### src/rtl/alu_arbiter.sv
// Two-requester front end for one shared combinational ALU, with a single-entry response register.
// Latency: an op accepted in cycle N is presented on o_RSP_* in cycle N+1.
// Backpressure: readys drop while the response register is full and not being drained this cycle.
module alu_arbiter #(
  parameter bit RR_EN = 1'b1
) (
  input  logic        i_CLK,
  input  logic        i_RST_N,
  // requester 0
  input  logic        i_REQ0_VALID,
  output logic        o_REQ0_READY,
  input  logic [31:0] i_REQ0_OP1,
  input  logic [31:0] i_REQ0_OP2,
  input  logic [3:0]  i_REQ0_OPCODE,
  // requester 1
  input  logic        i_REQ1_VALID,
  output logic        o_REQ1_READY,
  input  logic [31:0] i_REQ1_OP1,
  input  logic [31:0] i_REQ1_OP2,
  input  logic [3:0]  i_REQ1_OPCODE,
  // shared ALU
  output logic [31:0] o_ALU_OP1,
  output logic [31:0] o_ALU_OP2,
  output logic [3:0]  o_ALU_OPCODE,
  input  logic [31:0] i_ALU_RES,
  // response
  output logic        o_RSP_VALID,
  input  logic        i_RSP_READY,
  output logic [31:0] o_RSP_RES,
  output logic        o_RSP_ID
);

  typedef enum logic {
    ST_EMPTY = 1'b0,
    ST_FULL  = 1'b1
  } state_t;

  state_t      r_state;
  logic [31:0] r_rsp_res;
  logic        r_rsp_id;
  logic        r_ptr;      // requester favoured when both are valid

  logic        w_gnt_vld;
  logic        w_gnt_id;
  logic        w_can_accept;
  logic        w_accept;

  // Grant depends only on the valids and the pointer; the response slot only gates the readys.
  always_comb begin
    w_gnt_vld = i_REQ0_VALID | i_REQ1_VALID;
    w_gnt_id  = 1'b0;
    if (i_REQ0_VALID && i_REQ1_VALID) begin
      w_gnt_id = r_ptr;
    end else if (i_REQ1_VALID) begin
      w_gnt_id = 1'b1;
    end
  end

  // A full slot can still take a new op if it is being drained in the same cycle.
  assign w_can_accept = (r_state == ST_EMPTY) | i_RSP_READY;
  assign w_accept     = w_can_accept & w_gnt_vld;

  assign o_REQ0_READY = w_accept & ~w_gnt_id;
  assign o_REQ1_READY = w_accept &  w_gnt_id;

  // w_gnt_id is 0 whenever nothing is granted, so the idle ALU sees requester 0's fields.
  always_comb begin
    o_ALU_OP1    = i_REQ0_OP1;
    o_ALU_OP2    = i_REQ0_OP2;
    o_ALU_OPCODE = i_REQ0_OPCODE;
    if (w_gnt_id) begin
      o_ALU_OP1    = i_REQ1_OP1;
      o_ALU_OP2    = i_REQ1_OP2;
      o_ALU_OPCODE = i_REQ1_OPCODE;
    end
  end

  // Response FSM: an accept always (re)loads the slot; a drain without accept empties it.
  always_ff @(posedge i_CLK or negedge i_RST_N) begin
    if (!i_RST_N) begin
      r_state   <= ST_EMPTY;
      r_rsp_res <= 32'h0;
      r_rsp_id  <= 1'b0;
    end else begin
      case (r_state)
        ST_EMPTY: begin
          if (w_accept) begin
            r_state   <= ST_FULL;
            r_rsp_res <= i_ALU_RES;
            r_rsp_id  <= w_gnt_id;
          end
        end
        ST_FULL: begin
          if (w_accept) begin
            r_state   <= ST_FULL;
            r_rsp_res <= i_ALU_RES;
            r_rsp_id  <= w_gnt_id;
          end else if (i_RSP_READY) begin
            r_state   <= ST_EMPTY;
          end
        end
        default: r_state <= ST_EMPTY;
      endcase
    end
  end

  // Round-robin pointer hands priority to the other requester after each accept; pinned to 0 otherwise.
  always_ff @(posedge i_CLK or negedge i_RST_N) begin
    if (!i_RST_N) begin
      r_ptr <= 1'b0;
    end else if (!RR_EN) begin
      r_ptr <= 1'b0;
    end else if (w_accept) begin
      r_ptr <= ~w_gnt_id;
    end
  end

  assign o_RSP_VALID = (r_state == ST_FULL);
  assign o_RSP_RES   = r_rsp_res;
  assign o_RSP_ID    = r_rsp_id;

  // At most one requester is ever told it was accepted.
  a_one_ready: assert property (@(posedge i_CLK) disable iff (!i_RST_N)
    !(o_REQ0_READY && o_REQ1_READY));

  // A stalled response must not change under the consumer.
  a_hold: assert property (@(posedge i_CLK) disable iff (!i_RST_N)
    (o_RSP_VALID && !i_RSP_READY) |=> ($stable(o_RSP_RES) && $stable(o_RSP_ID) && o_RSP_VALID));

endmodule
### config.mk
export PLATFORM = asap7
export DESIGN_NAME = alu_arbiter
export DESIGN_NICKNAME = d
export VERILOG_FILES = /design/src/rtl/alu_arbiter.sv
export SDC_FILE = /design/constraint.sdc
export NUM_CORES = 1
export LEC_CHECK = 0
export BUFFER_PORTS_ARGS = -buffer_cell BUFx2_ASAP7_75t_R
export CELL_PAD_IN_SITES_DETAIL_PLACEMENT = 0
export CELL_PAD_IN_SITES_GLOBAL_PLACEMENT = 2
export CORE_AREA = 3 3 15.5 18.7
export CORNER = TC
export DETAILED_ROUTE_END_ITERATION = 8
export DIE_AREA = 0 0 18.5 21.7
export GPL_TIMING_DRIVEN = 0
export MAX_ROUTING_LAYER = M5
export PLACE_DENSITY = 0.84
export RECOVER_POWER = 100
export SLEW_MARGIN = 30
export SYNTH_ARGS = -nofsm -noshare
export SYNTH_HDL_FRONTEND = slang
export SYNTH_SLANG_ARGS = --single-unit
### constraint.sdc
# times in ps, capacitances in fF
create_clock -name i_CLK -period 270 [get_ports i_CLK]
set_input_delay 54 -clock i_CLK [delete_from_list [all_inputs] [get_ports i_CLK]]
set_output_delay 54 -clock i_CLK [all_outputs]
set_load 2 [all_outputs]
==> qor.txt, run 1 <==
status = finished with violations
violated checks = negative setup slack
RSZ-0062 raised after global routing = true
fin cells = 753
post-route minimum period = 325 ps
reg-to-reg startpoint = o_RSP_VALID
ys flop type = DFFASRHQNx1
R2R Path End = o_RSP_RES[15]
Die H = 21.7 um
PnR worst setup slack = -54.8 ps
Synth Cell Area = 37.9 sq um
crit path to = o_ALU_OP2[17]
Total Wirelength = 2040 um
Clock Latency Late Sink = 55 ps
yosys warns = 1
Crit. Startpoint = r_ptr
final period utilization = 120%
diode count = 0
FF-to-FF setup slack = 19 ps
worst hold slack = 16.9 ps
top-count cell post-synth = AO21x1
Cells after Synth = 314
Crit path arrival time = 271 ps
First-pass DRT Iterations = 3
initial drt markers = 40
dpl hpwl = 1830 um
P&R area growth vs syn = 74.6%
slew margin rel. = 51.5%
flops & latches, synth = 35
Layout Skew = 3.02 ps
TritonCTS Buffers = 5
Tightest Pin Transition = 155 ps
leading post-synthesis cells by cell area = DFFASRHQNx1 (35%), AO21x1 (17%), AND3x1 (16%)
CP max FO = 10
largest net degree at the start of global routing = 36
via count = 4,321
placer congestion estimate = 0.634
Initial Util = 19.7%
Fin. Hold Viols = 0
# DRC = 0
crit path launch type = flop
post-route ant nets = 0
share of cells above drive strength 1 = 55.7%
area leader, netlist = DFFASRHQNx1
GR Util All Layers = 7.71%
# IOs = 277
Async SR Flop Fraction = 100%
sequential share of the synthesized area = 35.0%
fin. max-slew vios = 0
die width = 18.5 um
Filler cells = 987
Reg2Reg Depth = 5
clk slew on worst S/H paths = 23 ps
Hold Crit Class = in -> reg
clk buf depth = 2
synthesized area per cell = 0.121 sq um
Avg WL per Cell = 2.71 um
CTS tree = done
vias in the first global route = 4,383
crit end category = primary output
Inst Count DP = 737
PortBufs = 275
core area = 192 sq um
achievable frequency = 3080 MHz
Die Area = 401 sq um
H-tree levels = 2
post-synth cell types = 18
grt ovf = 0
vias per cell = 5.74
NumNets Final = 811
final setup TNS = -3501 ps
Setup CP Type = reg -> out
Pwr Density = 9380 nW/um^2
clock sinks = 35
Peak VDD IR = 2560 uV
Setup Viol. Count Final = 69
required time of the critical path = 216 ps
first-pass GRT wire length = 2860 um
CTS Hold Bufs = 0
Static Leak = 52.6 nW
Std-Cell Rows = 57
max-cap viol count = 0
Yosys top cell area share = 35.0%
synth cell count leaders = AO21x1 (73), AND3x1 (68), INVx1 (36)
root buffer cell = BUFx4
[where the power goes]
group | switching, mW | internal [mW]
Sequential | 0.0148 | 0.149
Clock | 0.0547 | 0.0528
Combinational | 0.154 | 0.194
Total | 0.223 | 0.397
[metrics by stage]
stage,cell area [sq um],utilization (%),worst slack (ps),power (mW)
after global placement,62.7,32.7,-16.9,0.486
final,66.1,34.4,-54.8,0.620
after global routing,66.1,34.4,-65.4,0.649
after CTS,66.7,34.7,-56.4,0.634
after detailed placement,62.7,32.7,-14.7,0.487
after floorplan,39.4,-,17.8,0.352
[layer usage]
layer	vias up	global-route usage (%)	wire, um
M1	1664	-	-
M2	2088	9.70	605
M3	411	9.46	731
M4	158	6.64	461
M5	0	4.14	240
M6	0	-	0
M7	-	-	0
[layout by cell type, fill, tap and decap left out, drive strengths merged]
cell type	synthesis	routed
AND3	68	68
NAND2	2	2
OA22	1	1
BUF	30	319
INV	37	39
OA21	4	4
TIEHI	1	35
OR3	2	2
OAI22	1	1
NOR2	33	33
DFFASRHQN	35	35
AO21	100	100
[logic make-up (layout without fill, tap and decap cells)]
logic type	after synthesis	in the layout	share of synthesized area (%)
and+or+nand+nor	105	105	24.6
other	1	35	0.115
DFF	35	35	35.0
AOI/OAI and AO/OA	106	106	26.0
buffers and inverters	67	358	14.3
[worst min path at each step]
stage,endpoint,depth (start not counted),startpoint
6_report,o_RSP_RES[17],2,i_ALU_RES[17]
5_1_grt,o_RSP_RES[17],2,i_ALU_RES[17]
3_5_place_dp,o_RSP_ID,1,o_RSP_ID
3_3_place_gp,o_RSP_ID,1,o_RSP_ID
4_1_cts,o_RSP_RES[17],2,i_ALU_RES[17]
2_1_floorplan,o_RSP_ID,0,i_RST_N
[area by class of cell]
class                      instances  area [sq um]  area share, %
timing repair buffer             283          21.8           33.0
multi-input combinational        211          19.1           29.0
sequential                        35          13.3           20.1
buffer                            30          4.51           6.81
tap                              114          3.32           5.03
inverter                          37          1.63           2.47
tie                               35          1.53           2.32
clock buffer                       6         0.714           1.08
clock inverter                     2         0.175          0.265
[state kept, by name, summed over array words and instances, names as in the netlist]
signal,cells
r_ptr,1
o_RSP_VALID,1
o_RSP_ID,1
o_RSP_RES,32
[repair_timing]
| action | 4_1_cts | 5_1_grt |
|---|---|---|
| cloned | 3 | 0 |
| setup buffers | 5 | 0 |
| pin swaps | 8 | 12 |
| setup endpoints to repair | 69 | 70 |
| endpoints found under the hold margin | 0 | 0 |
| resized for setup | 82 | 3 |
[worst max-delay path, stage by stage, from the launching register on]
cell and delay, ps:
DFFASRHQNx1 64, BUFx3 26, NAND2x2 16, BUFx2 36, AND3x1 32, AO21x1 18, BUFx2 21
(Power assumes the default switching activity.)
==> run 2: changes to the inputs <==
==> constraint.sdc (replaced) <==
# times in ps, capacitances in fF
create_clock -name i_CLK -period 270 [get_ports i_CLK]
set_input_delay 67.5 -clock i_CLK [delete_from_list [all_inputs] [get_ports i_CLK]]
set_output_delay 67.5 -clock i_CLK [all_outputs]
set_load 2 [all_outputs]
==> qor.txt, run 2 (synthesis gave the netlist of run 1 again) <==
crit path launch type = flop (unchanged)
Total Wirelength = 2040 um (unchanged)
P&R area growth vs syn = 75.2% (was 74.6%)
post-route minimum period = 338 ps (was 325 ps)
root buffer cell = BUFx4 (unchanged)
crit end category = primary output (unchanged)
# DRC = 0 (unchanged)
vias in the first global route = 4,383 (unchanged)
M3 wire length = 732 um (was 731 um)
CP max FO = 10 (unchanged)
Hold Crit Class = in -> reg (unchanged)
slew margin rel. = 51.5% (unchanged)
First-pass DRT Iterations = 4 (was 3)
via count = 4,334 (was 4,321)
wl on M2 = 599 um (was 605 um)
violated checks = negative setup slack (unchanged)
vias per cell = 5.75 (was 5.74)
Peak VDD IR = 2560 uV (about the same)
Static Leak = 53.1 nW (was 52.6 nW)
GR Util All Layers = 7.71% (about the same)
Die H = 21.7 um (unchanged)
most frequent cells in the layout = BUFx2 (227), AO21x1 (73), AND3x1 (68) (was BUFx2 (230), AO21x1 (73), AND3x1 (68))
clk buf depth = 2 (unchanged)
CTS Hold Bufs = 0 (unchanged)
Die Area = 401 sq um (unchanged)
M4 Wirelength = 465 um (was 461 um)
max reg flops = 32 (unchanged)
placer congestion estimate = 0.634 (unchanged)
Avg WL per Cell = 2.70 um (was 2.71 um)
largest net degree at the start of global routing = 36 (unchanged)
final setup TNS = -4482 ps (was -3501 ps)
NumNets Final = 812 (was 811)
initial drt markers = 41 (was 40)
Std-Cell Rows = 57 (unchanged)
grt ovf = 0 (unchanged)
Pwr Density = 9380 nW/um^2 (about the same)
required time of the critical path = 203 ps (was 216 ps)
Crit. Startpoint = r_ptr (unchanged)
first-pass GRT wire length = 2870 um (was 2860 um)
clk slew on worst S/H paths = 23 ps (about the same)
TritonCTS Buffers = 5 (unchanged)
CTS tree = done (unchanged)
core area = 192 sq um (unchanged)
PnR worst setup slack = -68.3 ps (was -54.8 ps)
reg-to-reg startpoint = o_RSP_VALID (unchanged)
Reg2Reg Depth = 5 (unchanged)
PortBufs = 275 (unchanged)
# IOs = 277 (unchanged)
final period utilization = 125% (was 120%)
H-tree levels = 2 (unchanged)
post-route ant nets = 0 (unchanged)
crit path to = o_ALU_OP2[17] (unchanged)
Setup CP Type = reg -> out (unchanged)
die width = 18.5 um (unchanged)
status = finished with violations (unchanged)
Crit path arrival time = 271 ps (about the same)
achievable frequency = 2960 MHz (was 3080 MHz)
RSZ-0062 raised after global routing = true (unchanged)
FF-to-FF setup slack = 19 ps (about the same)
dpl hpwl = 1830 um (unchanged)
max-cap viol count = 0 (unchanged)
Clock Latency Late Sink = 55 ps (about the same)
commonest non-fill, non-tap cell in the layout = BUFx2 (unchanged)
Tightest Pin Transition = 155 ps (unchanged)
clock sinks = 35 (unchanged)
share of the core filled with cells = 34.6% (was 34.4%)
R2R Path End = o_RSP_RES[15] (unchanged)
fin. max-slew vios = 0 (unchanged)
Layout Skew = 3.01 ps (was 3.02 ps)
Initial Util = 19.7% (unchanged)
diode count = 0 (unchanged)
share of cells above drive strength 1 = 55.8% (was 55.7%)
Fin. Hold Viols = 0 (unchanged)
Setup Viol. Count Final = 70 (was 69)
[run 2: changes by cell type in the layout (fill, tap and decap cells not counted)]
cell    previous run  this run
BUFx2            230       227
BUFx3             62        64
BUFx6f             8        10
[run 2: power by group]
part / switching [mW] / internal, mW
Combinational: 0.154 / 0.197
Sequential: 0.0148 / 0.149
Clock: 0.0547 / 0.0528
[run 2: worst min-delay path by stage]
stage / startpoint / to / slack, ps / depth (start not counted)
after global routing: i_ALU_RES[17] / o_RSP_RES[17] / 27 / 2
after CTS: i_ALU_RES[17] / o_RSP_RES[17] / 28 / 2
after detailed placement: o_RSP_ID / o_RSP_ID / 59 / 1
after floorplan: i_RST_N / o_RSP_ID / 46 / 0
after global placement: o_RSP_ID / o_RSP_ID / 58 / 1
final: i_ALU_RES[17] / o_RSP_RES[17] / 30 / 2
[run 2: layout make-up]
class	instances	area, sq um
tap	114	3.32
sequential	35	13.3
multi-input combinational	211	19.1
timing repair buffer	284	22.1
tie	35	1.53
fill	985	126
inverter	37	1.63
buffer	30	4.51
clock buffer	6	0.714
clock inverter	2	0.175
[run 2: through the flow]
step                      total power, mW  cell area, sq um  hold WS, ps  worst slack [ps]  instances
after floorplan                     0.352              39.4         46.3              4.32        348
after global placement              0.486              62.7         58.4             -36.4        737
after detailed placement            0.487              62.7         59.2             -35.5        737
after CTS                           0.637              66.9         27.8             -69.9        753
after global routing                0.652              66.4         27.0             -79.2        754
final                               0.623              66.4         30.4             -68.3        754
[run 2: worst max-delay path, cell delays in order (launching register included)]
cell         delay [ps]
DFFASRHQNx1          65
BUFx3                26
NAND2x2              16
BUFx2                36
AND3x1               32
AO21x1               18
BUFx2                21
[run 2: metal layers]
metal / up-vias / global-route usage [%] / part of all wire (%)
M7: - / - / 0
M6: 0 / - / 0
M5: 0 / 4.15 / 12
M4: 160 / 6.64 / 23
M3: 422 / 9.46 / 36
M2: 2086 / 9.70 / 29
M1: 1666 / - / -
[run 2: repair_timing]
action                                  CTS  global route
cloned                                    3             0
setup buffers                             5             1
gates resized for setup                  89             1
pin swaps                                 9             8
endpoints found under the setup margin   70            70
==> run 3: changes to the inputs <==
SETUP_SLACK_MARGIN = 20.0   (was not set)
==> qor.txt, run 3 (synthesis gave the netlist of run 1 again) <==
Pwr Density = 9050 nW/um^2 (was 9380 nW/um^2)
CP max FO = 10 (unchanged)
PortBufs = 275 (unchanged)
Crit path arrival time = 264 ps (was 271 ps)
total power = 598 uW (was 623 uW)
Peak VDD IR = 2000 uV (was 2560 uV)
wl on M2 = 592 um (was 599 um)
Setup Viol. Count Final = 70 (unchanged)
TritonCTS Buffers = 5 (unchanged)
Layout Skew = 2.86 ps (was 3.01 ps)
Multi-input gate area = 19.2 sq um (was 19.1 sq um)
first-pass GRT wire length = 2880 um (was 2870 um)
# IOs = 277 (unchanged)
Inst Count DP = 737 (unchanged)
RSZ-0062 raised after global routing = true (unchanged)
Static Leak = 53.1 nW (about the same)
clock sinks = 35 (unchanged)
dpl hpwl = 1840 um (was 1830 um)
clock share of power = 13.8% (was 17.3%)
initial drt markers = 117 (was 41)
P&R area growth vs syn = 74.4% (was 75.2%)
Reg power frac = 27.7% (was 26.4%)
achievable frequency = 3010 MHz (was 2960 MHz)
root buffer cell = BUFx4 (unchanged)
PnR worst setup slack = -61.7 ps (was -68.3 ps)
fin cells = 751 (was 754)
Hold Crit Class = in -> reg (unchanged)
Comb pwr share = 58.5% (was 56.4%)
share of cells above drive strength 1 = 55.9% (was 55.8%)
GR Util All Layers = 7.71% (about the same)
CTS Hold Bufs = 0 (unchanged)
violated checks = negative setup slack (unchanged)
placer congestion estimate = 0.608 (was 0.634)
Filler cells = 994 (was 985)
First-pass DRT Iterations = 4 (unchanged)
H-tree levels = 2 (unchanged)
diode count = 0 (unchanged)
slew margin rel. = 50.6% (was 51.5%)
share of the core filled with cells = 34.4% (was 34.6%)
Psw = 215 uW (was 224 uW)
switch share = 36.0% (was 35.9%)
post-route ant nets = 0 (unchanged)
Fin. Hold Viols = 0 (unchanged)
via count = 4,281 (was 4,334)
NumNets Final = 811 (was 812)
max reg flops = 32 (unchanged)
FF/Latch Area = 13.3 sq um (unchanged)
required time of the critical path = 203 ps (about the same)
grt ovf = 0 (unchanged)
vias per cell = 5.70 (was 5.75)
Avg WL per Cell = 2.73 um (was 2.70 um)
crit path launch type = flop (unchanged)
internal power = 383 uW (was 399 uW)
clk buf depth = 2 (unchanged)
Std-Cell Rows = 57 (unchanged)
crit end category = primary output (unchanged)
M4 Wirelength = 353 um (was 465 um)
core area = 192 sq um (unchanged)
status = finished with violations (unchanged)
die width = 18.5 um (unchanged)
# DRC = 0 (unchanged)
Die Area = 401 sq um (unchanged)
Die H = 21.7 um (unchanged)
M3 wire length = 842 um (was 732 um)
DP Worst Slack = -30.3 ps (was -35.5 ps)
CTS tree = done (unchanged)
Total Wirelength = 2050 um (was 2040 um)
largest net degree at the start of global routing = 36 (unchanged)
clk slew on worst S/H paths = 20 ps (was 23 ps)
Setup CP Type = reg -> out (unchanged)
Tightest Pin Transition = 158 ps (was 155 ps)
post-route minimum period = 332 ps (was 338 ps)
fin. max-slew vios = 0 (unchanged)
Clock Latency Late Sink = 54 ps (was 55 ps)
most frequent cells in the layout = BUFx2 (229), AO21x1 (73), AND3x1 (68) (was BUFx2 (227), AO21x1 (73), AND3x1 (68))
final period utilization = 123% (was 125%)
max-cap viol count = 0 (unchanged)
Initial Util = 19.7% (unchanged)
commonest non-fill, non-tap cell in the layout = BUFx2 (unchanged)
vias in the first global route = 4,364 (was 4,383)
==> run 3: layer usage <==
| layer | share of wire (%) | track usage [%] |
|---|---|---|
| M3 | 41 | 10.8 |
| M4 | 17 | 5.06 |
| M7 | 0 | - |
| M2 | 29 | 9.38 |
| M6 | 0 | - |
| M5 | 13 | 4.29 |
==> run 3: path summary, 6_finish.rpt <==
kind                          startpoint       endpoint  slack [ps]  cells past startpoint
setup / recovery                   r_ptr   o_ALU_OP2[4]         -62                      6
hold / removal             i_ALU_RES[19]  o_RSP_RES[19]          33                      2
hold reg to reg                 o_RSP_ID       o_RSP_ID          58                      1
min in group asynchronous        i_RST_N   o_RSP_RES[7]          37                      1
setup reg to reg             o_RSP_VALID  o_RSP_RES[15]           7                      6
max in group asynchronous        i_RST_N   o_RSP_RES[1]         196                      1
==> run 3: final cells by class <==
type | count | area share, %
multi-input combinational | 211 | 29.1
tie | 35 | 2.32
sequential | 35 | 20.1
inverter | 37 | 2.52
tap | 114 | 5.03
timing repair buffer | 283 | 33.3
buffer | 30 | 6.86
clock buffer | 6 | 0.883
==> run 3: what timing repair did <==
| item | 4_1_cts | 5_1_grt |
|---|---|---|
| gates resized for setup | 60 | 25 |
| pin swaps | 7 | 2 |
| setup buffers | 6 | 0 |
| setup endpoints to repair | 70 | 71 |
| cloned | 2 | 0 |
==> run 3: power groups by stage <==
stage / sequential, mW / clock (mW) / combinational, mW
global placement: 0.169 / 0 / 0.323
CTS: 0.166 / 0.0839 / 0.353
floorplan: 0.167 / 0 / 0.191
global route: 0.167 / 0.0904 / 0.368
finish: 0.165 / 0.0825 / 0.350
detailed placement: 0.169 / 0 / 0.325
==> run 3: through the flow <==
step / hold WS (ps) / TNS (ps) / cell area (sq um)
6_report: 33.2 / -4000 / 66.1
5_1_grt: 30.8 / -4695 / 66.1
4_1_cts: 32.3 / -4270 / 66.1
3_5_place_dp: 59.0 / -1379 / 63.4
3_3_place_gp: 57.9 / -1280 / 63.4
2_1_floorplan: 46.3 / 0 / 40.0
==> run 3: critical path: stages, from the launching register on <==
cell	delay (ps)
DFFASRHQNx1	75
NAND2x2	22
BUFx6f	25
BUFx6f	22
AND3x1	25
AO21x1	17
BUFx2	22
